$ cat config.mk
export PLATFORM = ihp-sg13g2
export DESIGN_NAME = serial_add_sub
export DESIGN_NICKNAME = d
export VERILOG_FILES = /design/src/rtl/serial_add_sub.sv
export SDC_FILE = /design/constraint.sdc
export NUM_CORES = 1
export LEC_CHECK = 0
export ABC_AREA = 1
export BUFFER_PORTS_ARGS = -buffer_cell sg13g2_buf_4
export CORE_UTILIZATION = 50
export CTS_CLUSTER_SIZE = 7
export DETAILED_ROUTE_END_ITERATION = 12
export GPL_TIMING_DRIVEN = 0
export HOLD_SLACK_MARGIN = 0.05
export PLACE_DENSITY = 0.74
export SETUP_SLACK_MARGIN = 0.3
export SKIP_LAST_GASP = 1
export SLEW_MARGIN = 5
export SYNTH_ARGS = -nofsm -noshare
export SYNTH_HDL_FRONTEND = slang
export SYNTH_SLANG_ARGS = --single-unit
$ cat constraint.sdc
create_clock -name clk -period 1.1 [get_ports clk]
set_clock_uncertainty 0.15 [all_clocks]
set_input_delay 0.22 -clock clk [delete_from_list [all_inputs] [get_ports clk]]
set_output_delay 0.22 -clock clk [all_outputs]
set_load 0.01 [all_outputs]
$ cat src/rtl/serial_add_sub.sv
// Digit-serial adder/subtractor: processes DIGIT bits per cycle, LSB first, with
// valid/ready handshakes on the operand and result sides.
module serial_add_sub #(
    parameter int WIDTH = 16,
    parameter int DIGIT = 4
) (
    input  logic             clk,
    input  logic             rst,
    input  logic             in_valid,
    output logic             in_ready,
    input  logic [WIDTH-1:0] a,
    input  logic [WIDTH-1:0] b,
    input  logic             ci,
    input  logic             sub,
    output logic             out_valid,
    input  logic             out_ready,
    output logic [WIDTH-1:0] s,
    output logic             co,
    output logic             ovf
);

    localparam int NDIG = WIDTH / DIGIT;
    localparam int CW   = (NDIG > 1) ? $clog2(NDIG) : 1;

    generate
        if ((DIGIT < 1) || (WIDTH % DIGIT != 0)) begin : g_bad_digit
            $error("serial_add_sub: WIDTH must be a non-zero multiple of DIGIT");
        end
    endgenerate

    typedef enum logic [1:0] {
        IDLE,
        RUN,
        HOLD
    } state_t;

    state_t           state;
    state_t           state_next;
    logic [WIDTH-1:0] a_reg;
    logic [WIDTH-1:0] b_reg;
    logic [WIDTH-1:0] res_reg;
    logic [WIDTH-1:0] res_next;
    logic             carry;
    logic [CW-1:0]    cnt;
    logic             last_digit;
    logic             accept;
    logic [DIGIT:0]   digit_sum;
    logic             msb_carry_in;

    assign accept     = in_valid && in_ready;
    assign last_digit = (cnt == CW'(NDIG - 1));

    // One digit slice of the add; the carry into the slice's top bit is recovered
    // from the sum bit so the MSB carry-in is available for overflow on the last digit.
    always_comb begin
        digit_sum    = {1'b0, a_reg[DIGIT-1:0]} + {1'b0, b_reg[DIGIT-1:0]}
                     + {{DIGIT{1'b0}}, carry};
        msb_carry_in = digit_sum[DIGIT-1] ^ a_reg[DIGIT-1] ^ b_reg[DIGIT-1];
        res_next     = (res_reg >> DIGIT)
                     | (WIDTH'(digit_sum[DIGIT-1:0]) << (WIDTH - DIGIT));
    end

    always_ff @(posedge clk) begin
        if (rst) begin
            state <= IDLE;
        end else begin
            state <= state_next;
        end
    end

    always_comb begin
        state_next = state;
        case (state)
            IDLE:    if (accept)     state_next = RUN;
            RUN:     if (last_digit) state_next = HOLD;
            HOLD:    if (out_ready)  state_next = IDLE;
            default: state_next = IDLE;
        endcase
    end

    always_comb begin
        in_ready  = (state == IDLE);
        out_valid = (state == HOLD);
    end

    // Subtraction is folded into addition by inverting B and the borrow at capture time.
    always_ff @(posedge clk) begin
        if (rst) begin
            a_reg   <= '0;
            b_reg   <= '0;
            res_reg <= '0;
            carry   <= 1'b0;
            cnt     <= '0;
            s       <= '0;
            co      <= 1'b0;
            ovf     <= 1'b0;
        end else begin
            case (state)
                IDLE: begin
                    if (accept) begin
                        a_reg <= a;
                        b_reg <= b ^ {WIDTH{sub}};
                        carry <= ci ^ sub;
                        cnt   <= '0;
                    end
                end
                RUN: begin
                    a_reg   <= a_reg >> DIGIT;
                    b_reg   <= b_reg >> DIGIT;
                    res_reg <= res_next;
                    carry   <= digit_sum[DIGIT];
                    cnt     <= cnt + CW'(1);
                    if (last_digit) begin
                        s   <= res_next;
                        co  <= digit_sum[DIGIT];
                        ovf <= msb_carry_in ^ digit_sum[DIGIT];
                    end
                end
                default: begin
                end
            endcase
        end
    end

endmodule

# Word level (Yosys, flattened, before mapping)
# Cells that the tools add are included.
dict set report word_totals {
  ff_bits 71
  memories 0
  ramBits 0
  latchBits 0
  mem_bits_ro 0
  word_cells 42
  inputBits 38
}
dict set report op_classes {
  add_sub_neg 3
  n_mul 0
  muxes 12
  reduce_logical 6
  div_mod_pow 0
  bitwise_logic 6
  n_shift 0
  magnitude_cmp 0
  n_eq_ne 6
}
# operator count
set ops {}
lappend ops {{16-bit case mux with 2 select lines} 2}
lappend ops {{16-bit two-way mux} 2}
lappend ops {{12-bit by 16-bit OR with 16-bit output} 1}
lappend ops {{16-bit bitwise XOR} 1}
lappend ops {{2-bit two-way mux} 4}
lappend ops {{2-bit case mux with 3 select lines} 1}
lappend ops {{4-bit by 4-bit adder with 5-bit output} 1}
lappend ops {{5-bit by 1-bit adder with 5-bit output} 1}
lappend ops {{2-bit equality test, second input constant} 2}
lappend ops {{2-bit by 1-bit inequality test with 1-bit output, second input constant} 2}
lappend ops {{2-bit case mux with 2 select lines} 1}
lappend ops {{2-bit AND reduction} 2}
lappend ops {{1-bit bitwise XOR} 4}
lappend ops {{3-bit AND reduction} 1}
lappend ops {{2-bit by 1-bit adder with 2-bit output, second input constant} 1}
lappend ops {{2-bit by 1-bit equality test with 1-bit output, second input constant} 1}
lappend ops {{2-bit zero test} 1}
lappend ops {{2-bit inequality test, second input constant} 1}
lappend ops {{1-bit case mux with 2 select lines} 1}
lappend ops {{2-bit nonzero test} 1}
lappend ops {{1-bit logical AND} 1}
lappend ops {{1-bit two-way mux} 1}

# Depth between registers and ports, before layout
# Gate-level depths: netlist (run 1).
dict set report depth {
  word_depth 5
  ltp_mapped 10
  depth_no_buf 10
}

# Least setup slack after synthesis (run 1)
# Ideal clock, no wire load.
dict set report synth_timing {
  path_kind {register -> register}
  start {register a_reg[0]}
  end {register carry}
  setup_slack_ps 69
  stages_incl_launch_ff 11
  period_less_slack_ps 1031
  arrival_ps 757
  setup_time_ps 124
  n_path_buf 0
  path_cell_list {dfrbpq_1 > nor2_2 > o21ai_1 > nand2_1 > nand2_2 > nand2_2 > nand3_1 > nand2_2 > nand2_2 > nand2_2 > a21oi_2}
}
dict set report synth_via {
  elab_chain_cells 3
}
# item line
set synth_lines {}
lappend synth_lines {{start: declaration} 39} ;# logic [WIDTH-1:0] a_reg;
lappend synth_lines {{start signal: assignment} 108} ;# a_reg <= a_reg >> DIGIT;
lappend synth_lines {{4-bit by 4-bit adder with 5-bit output} 56} ;# digit_sum = {1'b0, a_reg[DIGIT-1:0]} + {1'b0, b_reg[DIGIT-1:0]}
lappend synth_lines {{5-bit by 1-bit adder with 5-bit output} 57} ;# + {{DIGIT{1'b0}}, carry};
lappend synth_lines {{1-bit case mux with 2 select lines} 98} ;# case (state)
lappend synth_lines {{end signal: assignment} 103} ;# carry <= ci ^ sub;
lappend synth_lines {{end signal: assignment} 111} ;# carry <= digit_sum[DIGIT];
lappend synth_lines {{end: declaration} 43} ;# logic carry;
# Every way passes these cells.
# A chain may end at the register's enable or synchronous reset.

# Final worst setup path (run 1)
dict set report layout_timing {
  start {register state[0]}
  end {register b_reg[5]}
}
dict set report layout_via {
  elab_chain_cells 4
  word_cells_on_any_way 7
  classes_between {2 x eq/ne; 1 x mux; 4 x reduce/logical}
}
# item line
set layout_lines {}
lappend layout_lines {{start: declaration} 37} ;# state_t state;
lappend layout_lines {{start signal: assignment} 67} ;# state <= state_next;
lappend layout_lines {{2-bit zero test} {82, 98}}
lappend layout_lines {{1-bit logical AND} 50} ;# assign accept = in_valid && in_ready;
lappend layout_lines {{2-bit by 1-bit inequality test with 1-bit output (no source line)} n/a}
lappend layout_lines {{2-bit AND reduction (no source line)} n/a}
lappend layout_lines {{end signal: assignment} 102} ;# b_reg <= b ^ {WIDTH{sub}};
lappend layout_lines {{end signal: assignment} 109} ;# b_reg <= b_reg >> DIGIT;
lappend layout_lines {{end: declaration} 40} ;# logic [WIDTH-1:0] b_reg;
# Parallel ways exist; a longest one is shown, timed or not.

==> impl_metrics.yaml, run 1 <==
run_status:
  status: "finished, violations left"
  violations: "negative hold slack, max-fanout violations, negative setup slack"
setup_path:
  crit_slowest_cell: "dfrbpq_2"
  critPathKind: "reg -> reg"
  path_common_cell: "buf_1"
  path_depth: 10
  crit_fanout: 8
  critPathMaxStageDelay_ps: 200
  setup.worst_path.start: "state[0]"
  path_cells: "inv_4 -> nor2_2 -> buf_1 -> buf_1 -> buf_1 -> buf_2 -> buf_8 -> buf_16 -> a221oi_1 -> nor2_1"
  reg2regPathDepth: 10
  crit_end: "b_reg[5]"
  r2r_start: "state[0]"
  endpoint_kind: "flop"
  critPathArrivalTime_ps: 1410
  critPathBufInv: 7
  crit_required_ps: 1130
  cp_top_family: "buffers and inverters"
  rrSetupSlack_ps: -280
  r2r-end: "b_reg[5]"
  startpoint_type: "flop"
floorplanning:
  die_h_um: 143
  tapCellCount: 0
  row_count: 28
  ioPinCount: 58
  start_util_pct: 51.1
  core_area_um2: 11400
  die_area_um2: 20400
  fp.dieW_um: 143
synthesis:
  yosysSeqAreaShare_pct: 56.4
  avgSynthCellArea_um2: 17.4
  synth_compound_area_share_pct: 23.0
  yosysWarnings: 1
  synthXorXnorAreaFrac_pct: 4.74
  synth_comb_area_leader: "compound AO/OA/AOI/OAI gates"
  synth.distinct_cells: 24
  syn_inst: 335
  muxShareOfSynthArea_pct: 0
  synth-simple-area-share_pct: 9.20
  synth_area_um2: 5820
  synth-seq-cells: 67
clocking:
  cts_max_path_buffers: 2
  cts_tree: "done"
  clockRootBuffer: "buf_4"
  clock_latency_ps: 340
  htreeDepth: 4
  numCtsBuffers: 17
  cts.sinks: 67
  clk_pin_slew_ps: 40
sta:
  rsz0062_at_grt: "true"
  period_share_pct: 125
  hold_violations: 6
  fin_crit_ps: 1380
  worst_hold_slack_ps: -88.0
  setup_viol: 68
  slew_viol_final: 0
  setup_ws_ps: -278
  slew_headroom_pct: 90.4
  fmax_ghz: 0.726
  tightest_slew_ps: 241
  fanout_violations: 1
flow_run:
  maxCapViolCount: 0
power:
  comb_power_share_pct: 15.4
  pwr-share-clk_pct: 30.1
  cellPowerDensity_nw_per_um2: 631
  switchingPower_w: 0.00137
  sequentialPowerShare_pct: 54.4
  vdd_ir_drop_max_uv: 20700
  switching_share_pct: 21.0
  finalPower_w: 0.00652
  p_int_w: 0.00516
  leakage_nw: 207
grt:
  grt_overflow_total: 0
  antenna_found_initial: 0
  grt_max_degree: 17
  grt_usage_pct: 11.1
  grt_pass1_vias: 3503
  grt_pass1_wl_um: 24600
final_layout:
  nNetsFinal: 642
  drive_above_1_share_pct: 35.5
  layout_commonest_cell: "buf_1"
  final_core_util_pct: 90.9
  area_growth_syn_to_layout_pct: 77.9
  final_cell_count_no_fill: 617
  n_antenna_cell: 0
  layout_common_cells: "buf_1, tiehi, buf_8"
route:
  vias: 3842
  drt_pass1_iterations: 4
  wl_um: 20000
  routedWlPerCell_um: 32.4
  drtIter0Drc: 405
  via_per_inst: 6.23
  ant_nets: 0
  drc: 0
placement:
  dp_cells: 482
  portBuffers: 56
  place_ws_ps: -671
  gp_congestion: 0.506
  place_hpwl_um: 8760
hold_path:
  hold_class: "in -> reg"
[cell usage after synthesis, drive strengths merged]
| cell type | instances | area [um2] |
|---|---|---|
| xnor2 | 4 | 58.1 |
| or2 | 1 | 9.07 |
| nor4 | 1 | 10.9 |
| nand3 | 1 | 9.07 |
| o21ai | 47 | 426 |
| dfrbpq | 67 | 3280 |
| a221oi | 4 | 58.1 |
| inv | 20 | 118 |
| nor2b | 18 | 163 |
| nand2b | 1 | 9.07 |
| a22oi | 13 | 141 |
| buf | 24 | 263 |
| nand2 | 28 | 229 |
| xor2 | 15 | 218 |
| nor2 | 13 | 105 |
| a21oi | 77 | 709 |
| tiehi | 1 | 7.26 |
[power groups by stage]
| stage | Combinational, W | Clock [W] | Sequential (W) |
|---|---|---|---|
| 3_5_place_dp | 0.000518 | 0 | 0.00356 |
| 3_3_place_gp | 0.000484 | 0 | 0.00355 |
| 5_1_grt | 0.00106 | 0.00209 | 0.00356 |
| 4_1_cts | 0.000826 | 0.00188 | 0.00353 |
| 2_1_floorplan | 0.000336 | 0 | 0.00354 |
| 6_report | 0.00101 | 0.00197 | 0.00355 |
[cells by family (layout without fill, tap and decap cells)]
| family | after synthesis | in the layout |
|---|---|---|
| buffers and inverters | 44 | 260 |
| AO/OA/AOI/OAI | 141 | 141 |
| other | 1 | 67 |
| flip-flops | 67 | 67 |
| XOR/XNOR | 19 | 19 |
| AND/OR/NAND/NOR | 63 | 63 |
[repair_timing]
action	4_1_cts	5_1_grt
hold endpoints to repair	35	18
gates cloned	0	0
pin swaps	36	31
hold buffers	16	4
resized for setup	145	43
setup buffers	64	19
endpoints found under the setup margin	87	87
[worst min path at each step]
stage,startpoint,to,slack [ps],depth (start not counted)
after global routing,rst,b_reg[8],-120,2
after floorplan,cnt[1],cnt[1],120,2
after global placement,cnt[1],cnt[1],130,2
after detailed placement,cnt[1],cnt[1],130,2
after CTS,rst,b_reg[8],-100,2
final,rst,b_reg[8],-90,2
[routing by layer]
metal   wire length (um)  GRT usage, %
Metal2             10300          30.4
Metal3              7190          14.9
Metal4              2420          1.05
Metal5                21             0
[final cells by class]
class                   count  area (um2)
flip-flops and latches     67        3330
repair buffers            184        2960
multi-input cells         223        2380
fillers                   270        1030
plain buffers              24         584
tie cells                  67         486
clock buffers              19         406
inverters                  20         142
clock inverters            13        70.8
[metrics by stage]
step | area, um2 | hold slack (ps) | TNS (ps)
floorplan | 6480 | 117 | 0
global placement | 7300 | 129 | -725
detailed placement | 7480 | 133 | -22010
CTS | 9860 | -97.2 | -3410
global route | 10300 | -121 | -12070
finish | 10300 | -88.0 | -9010
Power figures use the tool's default switching activity.
==> run 2, diff against run 1 <==
ABC_AREA = default   (was 1)
PLACE_DENSITY = 0.73   (was 0.74)
==> impl_metrics.yaml, run 2 <==
setup_path:
  path_cells: "a21oi_2 -> o21ai_1 -> nand3_1 -> buf_4 -> a221oi_1 -> nand2b_1"
  critPathArrivalTime_ps: 1440
  setup.worst_path.start: "b_reg[0]"
  r2r_start: "b_reg[0]"
  critPathKind: "reg -> reg"
  crit_slowest_cell: "dfrbpq_2"
  cp_top_family: "compound AO/OA/AOI/OAI gates"
  crit_fanout: 7
  crit_required_ps: 1160
  critPathBufInv: 1
  startpoint_type: "flop"
  endpoint_kind: "flop"
  critPathMaxStageDelay_ps: 230
hold_path:
  hold_class: "in -> reg"
  min-delay-start: "b[14]"
final_layout:
  area_growth_syn_to_layout_pct: 77.1
  layout_commonest_cell: "buf_1"
  n_fill_cell: 261
  drive_above_1_share_pct: 41.4
  n_antenna_cell: 0
  nNetsFinal: 665
  ff_latch_area_um2: 3330
  multiInputGateArea_um2: 2980
  layout_common_cells: "buf_1, tiehi, buf_8"
power:
  vdd_ir_drop_max_uv: 14800
  leakage_nw: 193
  cellPowerDensity_nw_per_um2: 599
  switching_share_pct: 20.6
  sequentialPowerShare_pct: 54.5
  comb_power_share_pct: 15.4
  p_int_w: 0.00511
  switchingPower_w: 0.00133
  pwr-share-clk_pct: 30.1
sta:
  fmax_ghz: 0.723
  tightest_slew_ps: 287
  rsz0062_at_grt: "true"
  period_share_pct: 126
  finalSetupTns_ps: -8310
  slew_headroom_pct: 88.6
  hold_violations: 2
  fanout_violations: 1
  worst_hold_slack_ps: -17.3
  slew_viol_final: 0
  setup_ws_ps: -283
  setup_viol: 67
  fin_crit_ps: 1380
floorplanning:
  start_util_pct: 52.3
  row_count: 28
  ioPinCount: 58
  die_h_um: 145
  die_area_um2: 21100
  tapCellCount: 0
  fp.dieW_um: 145
  core_area_um2: 11600
clocking:
  cts_tree: "done"
  clk_pin_slew_ps: 30
  clockRootBuffer: "buf_4"
  numCtsBuffers: 17
  cts_max_path_buffers: 2
  htreeDepth: 4
  cts.sinks: 67
  clock_latency_ps: 340
synthesis:
  ys_top_cells_by_count: "nand2_1, a21oi_1, dfrbpq_1, nor2_1, a22oi_1"
  muxShareOfSynthArea_pct: 0
  syn_inst: 378
  ys_top_cells_by_area: "dfrbpq_1, nand2_1, a21oi_1"
  synth_comb_area_leader: "simple AND/OR/NAND/NOR gates"
  synthXorXnorAreaFrac_pct: 5.75
  synth_top_area_cell: "dfrbpq_1"
  synth-simple-area-share_pct: 18.9
  yosysSeqAreaShare_pct: 54.2
  synth.distinct_cells: 27
  synth_compound_area_share_pct: 16.9
  synth-seq-cells: 67
  yosysWarnings: 1
  synth_area_um2: 6060
  yosys_most_used_dff: "dfrbpq_1"
  synth_most_common_cell: "nand2_1"
  avgSynthCellArea_um2: 16.0
  synth.top_cell.area_share_pct: 54.2
route:
  drc: 0
  ant_nets: 0
  vias: 3991
  wl_metal3_um: 7570
  via_per_inst: 6.26
  wl_um: 20800
  drt-metal2-wl_um: 11200
  route.metal4.wl_um: 2000
  drt_pass1_iterations: 4
  routedWlPerCell_um: 32.6
  drtIter0Drc: 403
run_status:
  violations: "negative hold slack, max-fanout violations, negative setup slack"
  status: "finished, violations left"
grt:
  antenna_found_initial: 0
  grt_pass1_wl_um: 27000
  grt_overflow_total: 0
  grt_pass1_vias: 3661
  grt_usage_pct: 11.5
  grt_max_degree: 17
placement:
  place_ws_ps: -642
  portBuffers: 56
  place_hpwl_um: 9830
  gp_congestion: 0.507
flow_run:
  maxCapViolCount: 0
## run 2: cell type report
type / count / area share, %
clock buffers: 17 / 3.65
flip-flops and latches: 67 / 31.0
inverters: 5 / 0.270
tie cells: 67 / 4.53
repair buffers: 164 / 25.1
clock inverters: 13 / 0.659
plain buffers: 28 / 7.03
multi-input cells: 277 / 27.8
## run 2: final timing paths
kind | cells after the start | slack, ps | end
setup / recovery | 6 | -280 | co
hold reg to reg | 2 | 150 | b_reg[9]
setup reg to reg | 6 | -280 | co
hold / removal | 4 | -20 | b_reg[14]
## run 2: repair_timing
item | 4_1_cts | 5_1_grt
endpoints found under the hold margin | 37 | 24
endpoints found under the setup margin | 87 | 87
gates resized for setup | 164 | 27
hold buffers | 10 | 1
setup buffers | 47 | 24
pin swaps | 30 | 22
## run 2: cells by family after synthesis
| family | after synthesis |
|---|---|
| AOI/OAI and AO/OA | 105 |
| DFF | 67 |
| and+or+nand+nor | 148 |
| other | 1 |
| buffers and inverters | 33 |
| xor gates and xnor gates | 24 |
## run 2: power by group through the flow
stage / Sequential (W) / Combinational [W] / Clock (W)
floorplan: 0.00351 / 0.000402 / 0
global placement: 0.00352 / 0.000546 / 0
detailed placement: 0.00353 / 0.000584 / 0
CTS: 0.00349 / 0.000881 / 0.00188
global route: 0.00351 / 0.00103 / 0.00205
finish: 0.00351 / 0.000988 / 0.00194
## run 2: worst reg2reg max path: stages (launching register included)
cell and delay, ps:
dfrbpq_2 230, a21oi_2 100, o21ai_1 170, nand3_1 160, buf_4 140, a221oi_1 180
nand2b_1 130
## run 2: layer usage
metal	track usage (%)	share of wire, %	vias up
Metal4	0.565	9.6	7
Metal2	32.4	54	1913
Metal1	-	-	1774
Metal5	0	0.26	-
Metal3	15.3	36	297
## run 2: per-stage QoR
step / util [%] / power, W / std cells / area, um2
after floorplan: - / 0.00391 / 444 / 7130
after global placement: 68.6 / 0.00407 / 500 / 7950
after detailed placement: 70.2 / 0.00411 / 526 / 8130
after CTS: 89.5 / 0.00626 / 613 / 10400
after global routing: 92.7 / 0.00660 / 638 / 10700
final: 92.7 / 0.00644 / 638 / 10700
